## src/rtl/speed_tickgen_pkg.sv

```systemverilog
`default_nettype none
// ============================================================================
//  Module      : speed_tickgen_pkg
//  Description : Shared constants and types for the game-tick generator.
//                Holds the default counter width, period bounds and the
//                acceleration interval used as parameter defaults.
//  Revision    : 1.0 - initial release
// ============================================================================
package speed_tickgen_pkg;

    localparam int c_cnt_w          = 5;
    localparam int c_default_period = 3;   // frames per tick = period + 1
    localparam int c_min_period     = 1;   // fastest allowed period
    localparam int c_max_period     = 31;  // slowest allowed period
    localparam int c_accel_every    = 4;   // issued ticks per auto speed-up

    typedef logic [c_cnt_w-1:0] period_t;

endpackage : speed_tickgen_pkg
`default_nettype wire

```

## src/rtl/speed_tickgen_rise_detect.sv

```systemverilog
`default_nettype none
// ============================================================================
//  Module      : rise_detect
//  Description : 1-bit rising-edge detector. The previous level is
//                registered; the output is combinational (high in the
//                cycle where the input is 1 and was 0 on the prior edge).
//  Ports       : clk     - system clock
//                rst     - synchronous reset, active-high (prev level -> 0)
//                i_d     - input level
//                o_rise  - i_d & ~previous i_d
//  Revision    : 1.0 - initial release
// ============================================================================
module rise_detect (
    input  logic clk,
    input  logic rst,
    input  logic i_d,
    output logic o_rise
);

    logic r_prev;

    always_ff @(posedge clk) begin
        if (rst) begin
            r_prev <= 1'b0;
        end else begin
            r_prev <= i_d;
        end
    end

    assign o_rise = i_d & ~r_prev;

endmodule : rise_detect
`default_nettype wire

```

## src/rtl/speed_tickgen.sv

```systemverilog
`default_nettype none
// ============================================================================
//  Module      : speed_tickgen
//  Description : Game-tick generator. Counts vsync rising edges and raises
//                a level tick every (period+1) frames. Supports saturating
//                user speed adjust (in restart/menu), automatic
//                acceleration, pause, and overrun reporting.
//  Ports       : clk         - system clock
//                rst         - synchronous reset, active-high
//                i_up        - increase period (slower), restart only
//                i_down      - decrease period (faster), restart only
//                i_restart   - restart / menu level
//                i_pause     - freeze frame counting
//                i_accel_en  - enable automatic acceleration
//                i_vsync     - vsync level
//                i_tick_done - core consumed the pending tick
//                o_tick      - tick pending (level)
//                o_period    - live period in use
//                o_overrun   - 1-cycle pulse, tick due while one pending
//  Revision    : 1.0 - initial release
// ============================================================================
module speed_tickgen
    import speed_tickgen_pkg::*;
#(
    parameter int CNT_W          = c_cnt_w,
    parameter int DEFAULT_PERIOD = c_default_period,
    parameter int MIN_PERIOD     = c_min_period,
    parameter int MAX_PERIOD     = c_max_period,
    parameter int ACCEL_EVERY    = c_accel_every
) (
    input  logic             clk,
    input  logic             rst,
    input  logic             i_up,
    input  logic             i_down,
    input  logic             i_restart,
    input  logic             i_pause,
    input  logic             i_accel_en,
    input  logic             i_vsync,
    input  logic             i_tick_done,
    output logic             o_tick,
    output logic [CNT_W-1:0] o_period,
    output logic             o_overrun
);

    localparam int               c_acc_w    = $clog2(ACCEL_EVERY + 1);
    localparam logic [c_acc_w-1:0] c_acc_last = c_acc_w'(ACCEL_EVERY - 1);
    localparam logic [CNT_W:0]   c_min_ext  = (CNT_W + 1)'(MIN_PERIOD);
    localparam logic [CNT_W:0]   c_max_ext  = (CNT_W + 1)'(MAX_PERIOD);
    localparam logic [CNT_W-1:0] c_default  = CNT_W'(DEFAULT_PERIOD);

    // One saturating step of the period. Arithmetic is one bit wider than
    // the period so neither direction can wrap before the clamp.
    function automatic logic [CNT_W-1:0] sat_step(input logic [CNT_W-1:0] v,
                                                  input logic             inc);
        logic [CNT_W:0] ext;
        ext = {1'b0, v};
        if (inc) begin
            ext = ext + (CNT_W + 1)'(1);
            if (ext > c_max_ext) ext = c_max_ext;
        end else begin
            if (ext <= c_min_ext) ext = c_min_ext;
            else                  ext = ext - (CNT_W + 1)'(1);
        end
        return ext[CNT_W-1:0];
    endfunction

    logic [CNT_W-1:0]   r_base_period;
    logic [CNT_W-1:0]   r_cur_period;
    logic [CNT_W-1:0]   r_counter;
    logic [c_acc_w-1:0] r_accel_cnt;
    logic               r_tick;
    logic               r_overrun;

    logic w_frame;
    logic w_btn_rise;
    logic w_count_frame;
    logic w_due;
    logic w_issue;
    logic w_overrun;
    logic w_accel_wrap;

    rise_detect u_vsync_rise (
        .clk    (clk),
        .rst    (rst),
        .i_d    (i_vsync),
        .o_rise (w_frame)
    );

    rise_detect u_btn_rise (
        .clk    (clk),
        .rst    (rst),
        .i_d    (i_up | i_down),
        .o_rise (w_btn_rise)
    );

    // >= rather than == because acceleration can pull cur_period below
    // a counter value already reached.
    assign w_count_frame = ~i_restart & ~i_pause & w_frame;
    assign w_due         = w_count_frame & (r_counter >= r_cur_period);
    // A done in the same cycle frees the slot, so the new tick is issued.
    assign w_issue       = w_due & (~r_tick | i_tick_done);
    assign w_overrun     = w_due & r_tick & ~i_tick_done;
    assign w_accel_wrap  = r_accel_cnt == c_acc_last;

    always_ff @(posedge clk) begin
        if (rst) begin
            r_base_period <= c_default;
            r_cur_period  <= c_default;
            r_counter     <= '0;
            r_accel_cnt   <= '0;
            r_tick        <= 1'b0;
            r_overrun     <= 1'b0;
        end else begin
            if (i_restart && w_btn_rise) begin
                if (i_up && !i_down) begin
                    r_base_period <= sat_step(r_base_period, 1'b1);
                end else if (i_down && !i_up) begin
                    r_base_period <= sat_step(r_base_period, 1'b0);
                end
            end

            if (i_restart) begin
                // Non-blocking: picks up base_period before any same-cycle
                // adjust, giving o_period a one-cycle lag in the menu.
                r_cur_period <= r_base_period;
                r_counter    <= '0;
                r_accel_cnt  <= '0;
                r_tick       <= 1'b0;
                r_overrun    <= 1'b0;
            end else begin
                r_overrun <= w_overrun;

                if (w_count_frame) begin
                    r_counter <= w_due ? '0 : r_counter + CNT_W'(1);
                end

                if (w_issue) begin
                    r_tick <= 1'b1;
                end else if (!w_due && i_tick_done) begin
                    r_tick <= 1'b0;
                end

                if (w_issue && i_accel_en) begin
                    if (w_accel_wrap) begin
                        r_accel_cnt  <= '0;
                        r_cur_period <= sat_step(r_cur_period, 1'b0);
                    end else begin
                        r_accel_cnt  <= r_accel_cnt + c_acc_w'(1);
                    end
                end
            end
        end
    end

    assign o_tick    = r_tick;
    assign o_period  = r_cur_period;
    assign o_overrun = r_overrun;

endmodule : speed_tickgen
`default_nettype wire

```

## config.mk

```make
export PLATFORM = ihp-sg13g2
export DESIGN_NAME = speed_tickgen
export DESIGN_NICKNAME = d
export VERILOG_FILES = /design/src/rtl/speed_tickgen_pkg.sv /design/src/rtl/speed_tickgen_rise_detect.sv /design/src/rtl/speed_tickgen.sv
export SDC_FILE = /design/constraint.sdc
export NUM_CORES = 1
export LEC_CHECK = 0
export ABC_AREA = 1
export BUFFER_PORTS_ARGS = -buffer_cell sg13g2_buf_2
export CELL_PAD_IN_SITES_DETAIL_PLACEMENT = 1
export CELL_PAD_IN_SITES_GLOBAL_PLACEMENT = 2
export CORE_ASPECT_RATIO = 0.6
export CORE_MARGIN = 20
export CORE_UTILIZATION = 36
export DETAILED_ROUTE_END_ITERATION = 16
export HOLD_SLACK_MARGIN = 0.08
export PLACE_DENSITY_LB_ADDON = 0.1
export RECOVER_POWER = 50
export SETUP_SLACK_MARGIN = 0.05
export SLEW_MARGIN = 30
export SYNTH_ARGS = -nofsm -noshare
export SYNTH_HDL_FRONTEND = slang
export SYNTH_HIERARCHICAL = 1
export SYNTH_SLANG_ARGS = --single-unit
```

## constraint.sdc

```tcl
create_clock -name clk -period 1.15 [get_ports clk]
set_input_delay 0.0575 -clock clk [delete_from_list [all_inputs] [get_ports clk]]
set_output_delay 0.0575 -clock clk [all_outputs]
set_load 0.005 [all_outputs]
```

Word-level counts from Yosys, hierarchy flattened. Index checks and enable logic that the tools add are counted.

Latch bits: 0. Output and inout port bits: 7. ROM bits: 0. Bits in registers: 22. Input bits: 9. RAM bits: 0. Memories: 0.

Mux-type cells: 12. Divide/modulo/power cells: 0. Reduce and logical (&&, ||, !) cells: 15. $add $sub $neg: 5. $lt $le $gt $ge: 4. Equal/unequal tests: 1. Multiply operators: 0. Bitwise logic cells: 16. Shifts and indexed selects: 0.

Operators with widths (number): $mux 5 (9); $le 5x1->1 const B (2); $sub 5x1->5 const B (2); $and 1x1->1 (8); $reduce_bool 2->1 (4); $add 5x1->6 const B (1); $gt 6x5->1 const B (1); $not 1->1 (6); $add 5x1->5 const B (1); $ge 5x5->1 (1); $logic_and 1x1->1 (5); $reduce_and 2->1 (2); $add 3x1->3 const B (1); $eq 3x2->1 const B (1); $logic_not 1->1 (3); $mux 3 (1); $mux 1 (2); $or 1x1->1 (2); $reduce_or 2->1 (1).

Logic depth before layout (Yosys ltp). Gate-level depths: netlist of the first run.

Depth after elaboration: 8. Depth in mapped cells: 10. Depth with buffers taken out: 10.

By module. The synthesis of the first run kept the hierarchy.

By module, submodules not included: speed_tickgen (instances 1, sequential area each 979.8 µm², cells each 164, area an instance 2164.4 µm²); rise_detect (instances 2, sequential area each 49.0 µm², cells each 5, area an instance 88.9 µm²).

Worst setup path after synthesis of the first run. No wires, ideal clock.

Path kind: register -> register. From: reg u_vsync_rise.r_prev. To: reg r_cur_period[2], in the netlist o_period[2]. Stages on the path, launching flop included: 10. Setup time: 118 ps. Path slack: 142 ps. Data arrival time: 891 ps. Path through: dfrbpq_1 nor2_2 inv_1 nor3_2 o21ai_1 nor2_2 nand4_1 nand2_2 nand2_1 nor2b_1.

Cells in the longest elaborated chain, start to end: 8.

RTL lines: start, declared (RTL line speed_tickgen_rise_detect.sv:20) `logic r_prev;`; start signal, assigned (RTL line speed_tickgen_rise_detect.sv:26) `r_prev <= i_d;`; $not 1->1 (RTL line speed_tickgen_rise_detect.sv:30) `assign o_rise = i_d & ~r_prev;`; $and 1x1->1 (RTL line speed_tickgen_rise_detect.sv:30); net w_frame (RTL line speed_tickgen.sv:74) `logic w_frame;`; $and 1x1->1 (RTL line speed_tickgen.sv:98) `assign w_count_frame = ~i_restart & ~i_pause & w_frame;`; $and 1x1->1 (RTL line speed_tickgen.sv:99) `assign w_due = w_count_frame & (r_counter >= r_cur_period);`; $and 1x1->1 (RTL line speed_tickgen.sv:101) `assign w_issue = w_due & (~r_tick | i_tick_done);`; $logic_and 1x1->1 (RTL line speed_tickgen.sv:143) `if (w_issue && i_accel_en) begin`; $reduce_bool 2->1 (no line); $reduce_and 2->1 (no line); end signal, assigned (RTL line speed_tickgen.sv:108) `r_cur_period <= c_default;`; end signal, assigned (RTL line speed_tickgen.sv:125) `r_cur_period <= r_base_period;`; end signal, assigned (RTL line speed_tickgen.sv:146) `r_cur_period <= sat_step(r_cur_period, 1'b0);`; end, declared (RTL line speed_tickgen.sv:68) `logic [CNT_W-1:0] r_cur_period;`.

The timed path passes the listed nets, and every way through them passes these cells. A chain may end at the register's enable or synchronous reset.

Worst setup path in the final report of the first run.
From: reg u_vsync_rise.r_prev. To: reg r_cur_period[3], in the netlist o_period[3].

Same word-level chain as after synthesis.

==> impl_results.md, run 1 <==
* Run status: finished, final reports clean
* Post-synth top area share at 46.0%
* Hold Path Stages at 5
* Terminus of the critical flop-to-flop path: o_period[3]$_SDFFE_PP0P_
* Number of fill cells at 442
* Depth of the worst register-to-register path at 10
* Number of buffers added by the clock tree synthesis step at 5
* Antenna diode instance count at 0
* Die width at 144 um
* Initial standard-cell utilization of the core at 39.8%
* Wire length after detailed routing at 5320 um
* Clock tree root buffer cell: buf_4
* Top cell type by total area after synthesis: dfrbpq_1
* Cell count after synthesis at 174
* Required time reported for the critical path endpoint at 1.23 ns
* Core area at 5880 um2
* Global-route wire length before repair at 8180 um
* Final antenna-violating net count at 0
* Maxcap violations at 0
* Routed wl Metal3 at 2820 um
* I/O pin count at 16
* Combined global-route utilization of all metal layers at 4.90%
* Critical path capture point type: register
* Data arrival time at the worst-slack endpoint at 1.17 ns
* Number of remaining DRC errors at 0
* Pins over their slew limit at 0
* Crit Path Category: register to register
* Origin of the worst min-delay path: i_down
* Startpoint of the worst-slack reg-to-reg timing path: u_vsync_rise/r_prev$_SDFF_PP0_
* Sum of negative setup slack at 0 ns
* Violation count after the first detailed-routing iteration at between 80 and 90
* Number of synthesized register bits at 22
* Startpoint class of the critical path: register
* Worst min-delay path class: input port to register
* Area Growth Syn to Fin at 24.6%
* Tightest Pin Transition at ~0.23 ns
* GPL Wtd Cong at 0.511
* Pin count of the biggest net entering global routing at 9
* # H-tree levels at 2
* Initial antenna violation count at 0
* Final Hold Viols at 0
* Post-DR vias/cell at 5.39
* Max Clock Skew at 0.00454 ns
* Clock tree from TritonCTS: built
* Count of synthesis-stage warnings from yosys at 5
* DR vias at 1266
* Synthesized area divided by synthesized cell count at 13.5 um2
* Number of clock sinks seen by CTS at 22
* Min Tclk post-route at 1.09 ns
* Portion of the post-synthesis area used by sequential elements at 46.0%
* DR WL Metal4 at 41 um
* Peak supply drop at 4940 uV
* Power Total at 0.00158 W
* Remaining global-route overflow at 0
* # port buffers at 15
* Max-slew headroom at 90.8%
* Length of the first detailed-routing pass in iterations at 4
* CTS clk-pin slew, worst paths at 0.05 ns
* Count of unique library cells instantiated by Yosys at 22
* Maximum net fanout on the critical path at 5
* Final nets at 244
* Share of layout cells above drive strength 1 at approximately 15%
* Final setup fails at 0
* Multi-input logic area at roughly 1100 um2
* Buffers from clock root to sink, at most at 2
* Die Footprint at 14800 um2
* Clock Latency Late Sink at roughly 0.19 ns
* Tap Cells at 0
* Pins over their fanout limit at 0
* Setup slack, reg-to-reg at roughly 0.065 ns
* Area contributors post-synth: dfrbpq_1 46%, nand2_1 8.1%, nor2_1 5.9%, inv_1 5.8%, a21oi_1 5.8%
* Placed wire-length estimate after detailed placement at 4100 um
* FF/Latch Area at 1080 um2
* Part of the cycle the worst path needs at a little over nine tenths
* Min-Delay Endpoint: u_btn_rise/r_prev$_SDFF_PP0_
* Number of global-route vias before repair at 1337
* PwrDens at 541 nW/um2
* Setup repair after global routing missed its margin: yes
* Metal2 routed wirelength after detailed routing at 2460 um
* Achievable clock frequency at 921 MHz
* Avg WL per Cell at 22.6 um
* Vertical die dimension at 102 um
* Leakage at 171 nW
* Number of placement rows at 15
* Post-Synthesis Cell Area at roughly 2300 um2
-- kinds of logic (layout without fill, tap and decap cells) --
group	Yosys count	after routing	synth area share (%)
xor gates and xnor gates	4	4	2.48
other	3	22	0.930
buffers and inverters	28	70	7.05
and+or+nand+nor	84	84	30.0
AOI/OAI and AO/OA	33	33	13.5
DFF	22	22	46.0
-- how the worst max path moves through the flow --
stage | startpoint | endpoint | slack [ns]
after floorplan | u_vsync_rise/r_prev$_SDFF_PP0_ | o_period[2]$_SDFFE_PP0P_ | 0.14
after global placement | o_period[1]$_SDFFE_PP1P_ | o_period[3]$_SDFFE_PP0P_ | 0.06
after detailed placement | o_period[1]$_SDFFE_PP1P_ | o_period[3]$_SDFFE_PP0P_ | -0.02
after CTS | u_vsync_rise/r_prev$_SDFF_PP0_ | o_period[3]$_SDFFE_PP0P_ | 0.04
after global routing | r_counter[1]$_SDFFE_PP0P_ | o_period[3]$_SDFFE_PP0P_ | -0.03
final | u_vsync_rise/r_prev$_SDFF_PP0_ | o_period[3]$_SDFFE_PP0P_ | 0.06
-- power by group --
part           switching [W]  internal (W)
registers          0.0000163       0.00105
clock network       0.000182      0.000166
logic               0.000101     0.0000661
-- worst max-delay path: stages, from the launching register on --
cell	delay (ns)
dfrbpq_1	0.18
nor2_2	0.06
inv_2	0.03
nor3_2	0.09
o21ai_1	0.08
nor2_2	0.09
nand4_1	0.10
buf_2	0.13
nand2_2	0.07
nand2_1	0.06
nor2b_1	0.08
-- sequential cells by signal, indices dropped and copies added, names as in the netlist --
signal / flops
o_period: 5
r_base_period: 5
r_counter: 5
r_accel_cnt: 3
o_overrun: 1
o_tick: 1
u_btn_rise/r_prev: 1
u_vsync_rise/r_prev: 1
-- layer usage --
layer   vias up  global-route usage [%]  part of all wire, %
Metal5        -                       0                    0
Metal4        0                       0                 0.77
Metal3        8                    9.45                   53
Metal2      578                    10.2                   46
Metal1      680                       -                    -
-- cell type report --
type / instances / share of cell area [%]
inverters: 27 / 5.47
multi-input cells: 121 / 37.9
clock inverters: 2 / 0.373
repair buffers: 36 / 11.2
tie cells: 22 / 5.47
clock buffers: 5 / 2.49
flip-flops and latches: 22 / 37.1
-- cells in the final DEF (no fill, tap or decap) --
master / Yosys / layout
dfrbpq_2: 0 / 2
o21ai_1: 12 / 12
nand3_1: 11 / 11
nand2b_1: 3 / 3
xor2_1: 1 / 1
nor3_1: 10 / 8
nor2_1: 19 / 17
nand4_1: 2 / 2
a21oi_1: 15 / 15
nor3_2: 1 / 3
buf_2: 0 / 12
and2_1: 1 / 1
nand2_2: 1 / 3
buf_4: 0 / 6
nand2_1: 26 / 24
inv_4: 2 / 2
inv_2: 0 / 1
nor2b_1: 5 / 5
dfrbpq_1: 22 / 20
tiehi: 3 / 22
nor2_2: 5 / 7
a221oi_1: 2 / 2
a22oi_1: 4 / 4
xnor2_1: 3 / 3
inv_1: 25 / 26
dlygate4sd3_1: 0 / 4
buf_1: 1 / 19
-- per-stage QoR --
| stage | area (um2) | util, % | instances | hold slack (ns) | setup WS (ns) |
|---|---|---|---|---|---|
| after floorplan | 2480 | - | 193 | 0.111 | 0.142 |
| after global placement | 2680 | 45.6 | 217 | 0.215 | 0.0646 |
| after detailed placement | 2680 | 45.6 | 217 | 0.220 | -0.0159 |
| after CTS | 2840 | 48.4 | 228 | 0.144 | 0.0445 |
| after global routing | 2920 | 49.6 | 235 | 0.152 | -0.0340 |
| final | 2920 | 49.6 | 235 | 0.150 | 0.0648 |
-- cells in the mapped netlist --
cell type	count
a221oi_1	2
tiehi	3
nor2b_1	5
and2_1	1
xnor2_1	3
buf_1	1
nor3_1	10
nand2_2	1
o21ai_1	12
inv_1	25
inv_4	2
a22oi_1	4
nand4_1	2
xor2_1	1
nor2_2	5
nand3_1	11
nand2_1	26
dfrbpq_1	22
nand2b_1	3
nor2_1	19
a21oi_1	15
nor3_2	1
-- what timing repair did --
action                     in CTS  in global routing
hold endpoints to repair        4                  0
pin swaps                       0                  4
setup buffers                   0                  7
setup endpoints to repair       7                 16
hold buffers                    4                  0
gates resized for setup         5                  5
Note: power is estimated with default switching activity, not from simulation.
==> run 2, diff against run 1 <==
--- a/config.mk
+++ b/config.mk
@@ -6,7 +6,7 @@
 export NUM_CORES = 1
 export LEC_CHECK = 0
 export ABC_AREA = 1
-export BUFFER_PORTS_ARGS = -buffer_cell sg13g2_buf_2
+export BUFFER_PORTS_ARGS = -buffer_cell sg13g2_buf_4
 export CELL_PAD_IN_SITES_DETAIL_PLACEMENT = 1
 export CELL_PAD_IN_SITES_GLOBAL_PLACEMENT = 2
 export CORE_ASPECT_RATIO = 0.6
@@ -20,5 +20,4 @@
 export SLEW_MARGIN = 30
 export SYNTH_ARGS = -nofsm -noshare
 export SYNTH_HDL_FRONTEND = slang
-export SYNTH_HIERARCHICAL = 1
 export SYNTH_SLANG_ARGS = --single-unit
==> impl_results.md, run 2 <==
* Run status: finished, final reports clean
* Peak supply drop at between 8000 and 9000 uV
* Buffers from clock root to sink, at most at 2
* Depth of the worst register-to-register path at 7
* Combined global-route utilization of all metal layers at 5.08%
* Post-DR vias/cell at 5.30
* Metal3 Resource Use GR at 10.1%
* Remaining global-route overflow at 0
* Vertical die dimension at 103 um
* GR Layer Usage Metal4 at 0%
* Share of the synthesized netlist area taken by xor and xnor gates at around 1.9%
* Leakage at 164 nW
* Core area at 5880 um2
* Terminus of the critical flop-to-flop path: o_period[3]$_SDFFE_PP0P_
* Die width at 144 um
* Setup repair after global routing missed its margin: yes
* Main combinational cell family by area after synthesis: simple AND/OR/NAND/NOR gates
* Final nets at ~250
* Portion of the post-synthesis area used by sequential elements at roughly 46%
* Leading cell types in the layout, fill and taps excluded: 25 x nand2_1, 24 x inv_1, 22 x tiehi
* DR vias at 1251
* Violation count after the first detailed-routing iteration at between 50 and 60
* PwrDens at 525 nW/um2
* Clock Latency Late Sink at 0.19 ns
* Min-Delay Endpoint: o_period[1]$_SDFFE_PP1P_
* Maxcap violations at 0
* Slowest stage cell, crit path: dfrbpq_1
* Final Hold Viols at 0
* Number of placement rows at 15
* Number of remaining DRC errors at 0
* Critical path capture point type: register
* Max Clock Skew at about 0.0045 ns
* Length of the first detailed-routing pass in iterations at 4
* Area contributors post-synth: dfrbpq_1 46%, nand2_1 9.3%, nor2_1 7.4%, inv_1 6.0%, a21oi_1 5.4%
* Placed wire-length estimate after detailed placement at 4090 um
* Metal2 capacity usage during global routing at around a tenth
* Data arrival time at the worst-slack endpoint at roughly 1.2 ns
* Commonest non-fill, non-tap cell in the layout: nand2_1
* Global-route wire length before repair at roughly 8600 um
* Pins over their slew limit at 0
* Clock tree from TritonCTS: built
* Count of unique library cells instantiated by Yosys at 20
* Maximum net fanout on the critical path at 4
* Tap Cells at 0
* WP buf/inv at 1
* Crit Path Category: register to register
* Multi-input logic area at approximately 1100 um2
* Top cell type by total area after synthesis: dfrbpq_1
* GPL Wtd Cong at approximately 0.52
* Number of buffers added by the clock tree synthesis step at 5
* # port buffers at 15
* Origin of the worst min-delay path: i_restart
* Part of the cycle the worst path needs at between 90% and 100%
* Hold Path Stages at 4
* Initial antenna violation count at 0
* Number of global-route vias before repair at around 1500
* Post-synthesis share of cell area spent on and, or, nand and nor gates at between 30% and 40%
* Number of clock sinks seen by CTS at 22
* Share of the synthesized area in compound gates (AO/OA/AOI/OAI) at 13.1%
* Clock tree root buffer cell: buf_4
* Wire length after detailed routing at 5300 um
* Cell count after synthesis at 173
* # H-tree levels at 2
* Worst hold margin at 0.133 ns
* Setup slack, reg-to-reg at roughly 0.08 ns
* Startpoint class of the critical path: register
* Pin count of the biggest net entering global routing at 9
* CTS clk-pin slew, worst paths at about 0.05 ns
* Antenna diode instance count at 0
* FF/Latch Area at 1080 um2
* Post-synth top area share at 45.9%
* I/O pin count at 16
* Avg WL per Cell at 22.4 um
* Pins over their fanout limit at 0
* Area Growth Syn to Fin at 29.3%
* Die Footprint at 14800 um2
* Tightest Pin Transition at 0.198 ns
* Most used standard cells in the synthesized netlist: 30 x nand2_1, 26 x inv_1, 24 x nor2_1
* Power Total at 0.00159 W
* Share of layout cells above drive strength 1 at 17.4%
* Most common cell in the netlist: nand2_1
* Dominant synthesized flop cell: dfrbpq_1
* Number of fill cells at between 400 and 500
* Cell seen most often among critical-path stages: nand2_1
* Count of synthesis-stage warnings from yosys at 1
* Series of cell instances along the critical path: nor2_1 > inv_1 > o21ai_1 > nand2_1 > a22oi_1 > nand2_1 > nor2b_1
* Synthesized area divided by synthesized cell count at 13.6 um2
* Initial standard-cell utilization of the core at 39.9%
* Required time reported for the critical path endpoint at 1.24 ns
* Number of synthesized register bits at 22
* GRT Max-Usage Layer: Metal2
* Achievable clock frequency at just over 900 MHz
* Worst min-delay path class: input port to register
* Min Tclk post-route at 1.07 ns
* Post-Synthesis Cell Area at between 2000 and 2500 um2
* Cell family with the largest share of critical-path delay: simple AND/OR/NAND/NOR gates
* Max-slew headroom at 92.1%
* Final antenna-violating net count at 0
* Longest individual stage delay on the worst path at 0.21 ns
* Multiplexer area fraction after synthesis at 0%
* Startpoint of the worst-slack reg-to-reg timing path: o_period[0]$_SDFFE_PP1P_
* Final setup fails at 0
* Final core area utilization at 51.6%
run 2: timing repair:
item,CTS,global route
hold buffers,5,0
hold endpoints to repair,6,0
setup buffers,3,5
resized for setup,0,24
setup endpoints to repair,5,16
pin swaps,2,7
run 2: cells by family (layout without fill, tap and decap cells):
logic type	Yosys count	in the layout
buffers and inverters	28	70
flip-flops	22	22
XOR/XNOR	3	3
other	1	22
AO/OA/AOI/OAI	32	32
AND/OR/NAND/NOR	87	87
run 2: worst max-delay path by stage:
stage,startpoint,to,slack [ns],depth (start not counted)
finish,o_period[0]$_SDFFE_PP1P_,o_period[3]$_SDFFE_PP0P_,0.08,7
global route,o_period[0]$_SDFFE_PP1P_,o_period[3]$_SDFFE_PP0P_,-0.04,7
CTS,u_vsync_rise.r_prev$_SDFF_PP0_,r_counter[3]$_SDFFE_PP0P_,0.05,8
detailed placement,u_vsync_rise.r_prev$_SDFF_PP0_,r_accel_cnt[1]$_SDFFE_PP0P_,0.03,7
global placement,u_vsync_rise.r_prev$_SDFF_PP0_,o_period[2]$_SDFFE_PP0P_,0.13,8
floorplan,o_period[4]$_SDFFE_PP0P_,o_period[2]$_SDFFE_PP0P_,0.15,8
run 2: tightest hold or removal path, stage by stage:
cell     delay (ns)
buf_4          0.09
inv_8          0.04
nand3_1        0.04
nand3_1        0.06
run 2: per-stage QoR:
step	TNS [ns]	area, um2	std cells	setup slack, ns
finish	0	3030	236	0.0785
global route	-0.0419	3030	236	-0.0419
CTS	0	2920	231	0.0505
detailed placement	0	2740	217	0.0299
global placement	0	2740	217	0.131
floorplan	0	2500	194	0.148
run 2: cell type report:
type	instances	area share [%]
repair buffers	36	14.0
flip-flops and latches	22	35.7
multi-input cells	122	36.8
inverters	27	5.50
clock buffers	5	2.39
tie cells	22	5.26
clock inverters	2	0.359
run 2: where the power goes:
part	switching, W	internal [W]
sequential	0.0000145	0.00105
clock	0.000182	0.000166
combinational	0.000105	0.0000778
run 2: routing by layer:
layer / routed length (um) / part of all wire (%)
Metal5: 0 / 0
Metal4: 22 / 0.42
Metal3: 2820 / 53
Metal2: 2460 / 46
==> run 3, diff against run 2 <==
--- a/config.mk
+++ b/config.mk
@@ -9,9 +9,8 @@
 export BUFFER_PORTS_ARGS = -buffer_cell sg13g2_buf_4
 export CELL_PAD_IN_SITES_DETAIL_PLACEMENT = 1
 export CELL_PAD_IN_SITES_GLOBAL_PLACEMENT = 2
-export CORE_ASPECT_RATIO = 0.6
 export CORE_MARGIN = 20
-export CORE_UTILIZATION = 36
+export CORE_UTILIZATION = 39
 export DETAILED_ROUTE_END_ITERATION = 16
 export HOLD_SLACK_MARGIN = 0.08
 export PLACE_DENSITY_LB_ADDON = 0.1
==> constraint.sdc (replaced) <==
create_clock -name clk -period 1.3 [get_ports clk]
set_input_delay 0.26 -clock clk [delete_from_list [all_inputs] [get_ports clk]]
set_output_delay 0.26 -clock clk [all_outputs]
set_load 0.005 [all_outputs]
==> impl_results.md, run 3 (synthesis gave the netlist of run 2 again) <==
* Number of global-route vias before repair at 1222
* Initial standard-cell utilization of the core at roughly 42%
* DR WL Metal4 at 72 um
* Buffers from clock root to sink, at most at 2
* Post-DR vias/cell at 5.35
* Maxcap violations at 0
* Initial antenna violation count at 0
* Vertical die dimension at 118 um
* Routed wl Metal3 at 1880 um
* Maximum net fanout on the critical path at 5
* Required time reported for the critical path endpoint at 1.38 ns
* Metal2 capacity usage during global routing at 12.1%
* DR vias at about 1200
* Crit Path Category: register to register
* Part of the cycle the worst path needs at 89.2%
* Number of remaining DRC errors at 0
* Achievable clock frequency at 862 MHz
* # port buffers at 15
* GRT Max-Usage Layer: Metal2
* Metal2 routed wirelength after detailed routing at 2440 um
* Core area at 5550 um2
* Cell count after placement at 214
* Hold-fix buffers, CTS at 0
* Die Footprint at 13800 um2
* Pins over their fanout limit at 0
* Metal3 Resource Use GR at under 10%
* Share of layout cells above drive strength 1 at 6.76%
* Worst min-delay path class: input port to register
* Max Clock Skew at 0.00243 ns
* Tap Cells at 0
* Pins over their slew limit at 0
* Final antenna-violating net count at 0
* Clock Latency Late Sink at approximately 0.19 ns
* Critical path capture point type: register
* Global-route wire length before repair at approximately 7300 um
* Final setup fails at 0
* Leading cell types in the layout, fill and taps excluded: 30 x nand2_1, 28 x inv_1, 23 x nor2_1
* GPL Wtd Cong at 0.501
* Remaining global-route overflow at 0
* Commonest non-fill, non-tap cell in the layout: nand2_1
* NetSw at 0.000245 W
* Peak supply drop at 4000 uV
* Avg WL per Cell at about 20 um
* Pin count of the biggest net entering global routing at 9
* Wire length after detailed routing at between 4000 and 5000 um
* Clock tree from TritonCTS: built
* Run status: finished, final reports clean
* Antenna diode instance count at 0
* Area Growth Syn to Fin at 19.1%
* GR Layer Usage Metal4 at 0%
* Combined global-route utilization of all metal layers at under 10%
* Min Tclk post-route at ~1.2 ns
* Part of the total power dissipated in the clock network at 21.8%
* Startpoint class of the critical path: register
* # H-tree levels at 2
* PwrDens at around 500 nW/um2
* Hold Path Stages at 2
* Depth of the worst register-to-register path at 9
* Max-slew headroom at 91.2%
* Switching share of power at 17.9%
* Number of clock sinks seen by CTS at 22
* Leakage at 158 nW
* Final nets at about 230
* Cell Int Power at 0.00113 W
* I/O pin count at 16
* Final Hold Viols at 0
* Share of power burned in combinational logic at 9.4%
* Placed wire-length estimate after detailed placement at 3600 um
* Data arrival time at the worst-slack endpoint at 1.24 ns
* Clock tree root buffer cell: buf_4
* Setup repair after global routing missed its margin: no
* Seq pwr share at between 60% and 70%
* Violation count after the first detailed-routing iteration at 41
* Tightest Pin Transition at approximately 0.22 ns
* CTS clk-pin slew, worst paths at 0.04 ns
* Number of standard cells in the final layout excluding fillers at 222
* Setup slack, reg-to-reg at 0.14 ns
* Number of placement rows at 19
* Number of buffers added by the clock tree synthesis step at 5
* Die width at about 120 um
* Sum of negative setup slack at 0 ns
* Length of the first detailed-routing pass in iterations at 4
[run 3: cell count changes in the layout (fill, tap and decap cells not counted), sizes merged]
cell	previous run	this run
dlygate4sd3	5	0
buf	30	19
dlygate4sd2	6	8
[run 3: timing repair]
action	in CTS	in global routing
setup buffers	0	1
gates resized for setup	0	1
endpoints found under the hold margin	0	0
endpoints found under the setup margin	0	3
[run 3: per-stage QoR]
step | setup WS, ns | area [um2] | util, % | hold WS, ns | power (W)
2_1_floorplan | 0.145 | 2500 | - | 0.255 | 0.00104
3_3_place_gp | 0.135 | 2710 | 48.9 | 0.266 | 0.00108
3_5_place_dp | 0.0696 | 2710 | 48.9 | 0.266 | 0.00109
4_1_cts | 0.156 | 2800 | 50.4 | 0.221 | 0.00139
5_1_grt | 0.0444 | 2790 | 50.3 | 0.221 | 0.00143
6_report | 0.140 | 2790 | 50.3 | 0.228 | 0.00137
[run 3: area by class of cell]
class / count / area (um2)
multi-input cells: 122 / 1050
tie cells: 22 / 160
repair buffers: 22 / 261
clock inverters: 2 / 10.9
inverters: 27 / 160
flip-flops and latches: 22 / 1080
fillers: 421 / 2760
clock buffers: 5 / 72.6
[run 3: power by group through the flow]
| stage | clock (W) | sequential (W) | combinational [W] |
|---|---|---|---|
| 3_5_place_dp | 0 | 0.000957 | 0.000131 |
| 2_1_floorplan | 0 | 0.000951 | 0.0000870 |
| 3_3_place_gp | 0 | 0.000956 | 0.000128 |
| 6_report | 0.000299 | 0.000945 | 0.000128 |
| 5_1_grt | 0.000335 | 0.000947 | 0.000147 |
| 4_1_cts | 0.000307 | 0.000946 | 0.000132 |
[run 3: per-layer routing]
layer   vias to the layer above  part of all wire [%]
Metal3                       10                    43
Metal4                        0                   1.6
Metal2                      523                    55
Metal5                        -                     0
Metal1                      655                     -
[run 3: worst paths after layout]
check	from	end
max	o_period[4]$_SDFFE_PP0P_	o_period[2]$_SDFFE_PP0P_
min	rst	u_vsync_rise.r_prev$_SDFF_PP0_
max reg2reg	o_period[4]$_SDFFE_PP0P_	o_period[2]$_SDFFE_PP0P_
min reg2reg	r_accel_cnt[2]$_SDFFE_PP0P_	r_accel_cnt[2]$_SDFFE_PP0P_
[run 3: worst max-delay path, stage by stage, from the launching register on]
cell      delay, ns
dfrbpq_1       0.21
inv_1          0.07
nand2_1        0.05
and2_1         0.08
nor3_1         0.15
nand4_1        0.14
buf_1          0.14
nand2_2        0.08
nand2_1        0.05
nor2b_1        0.08
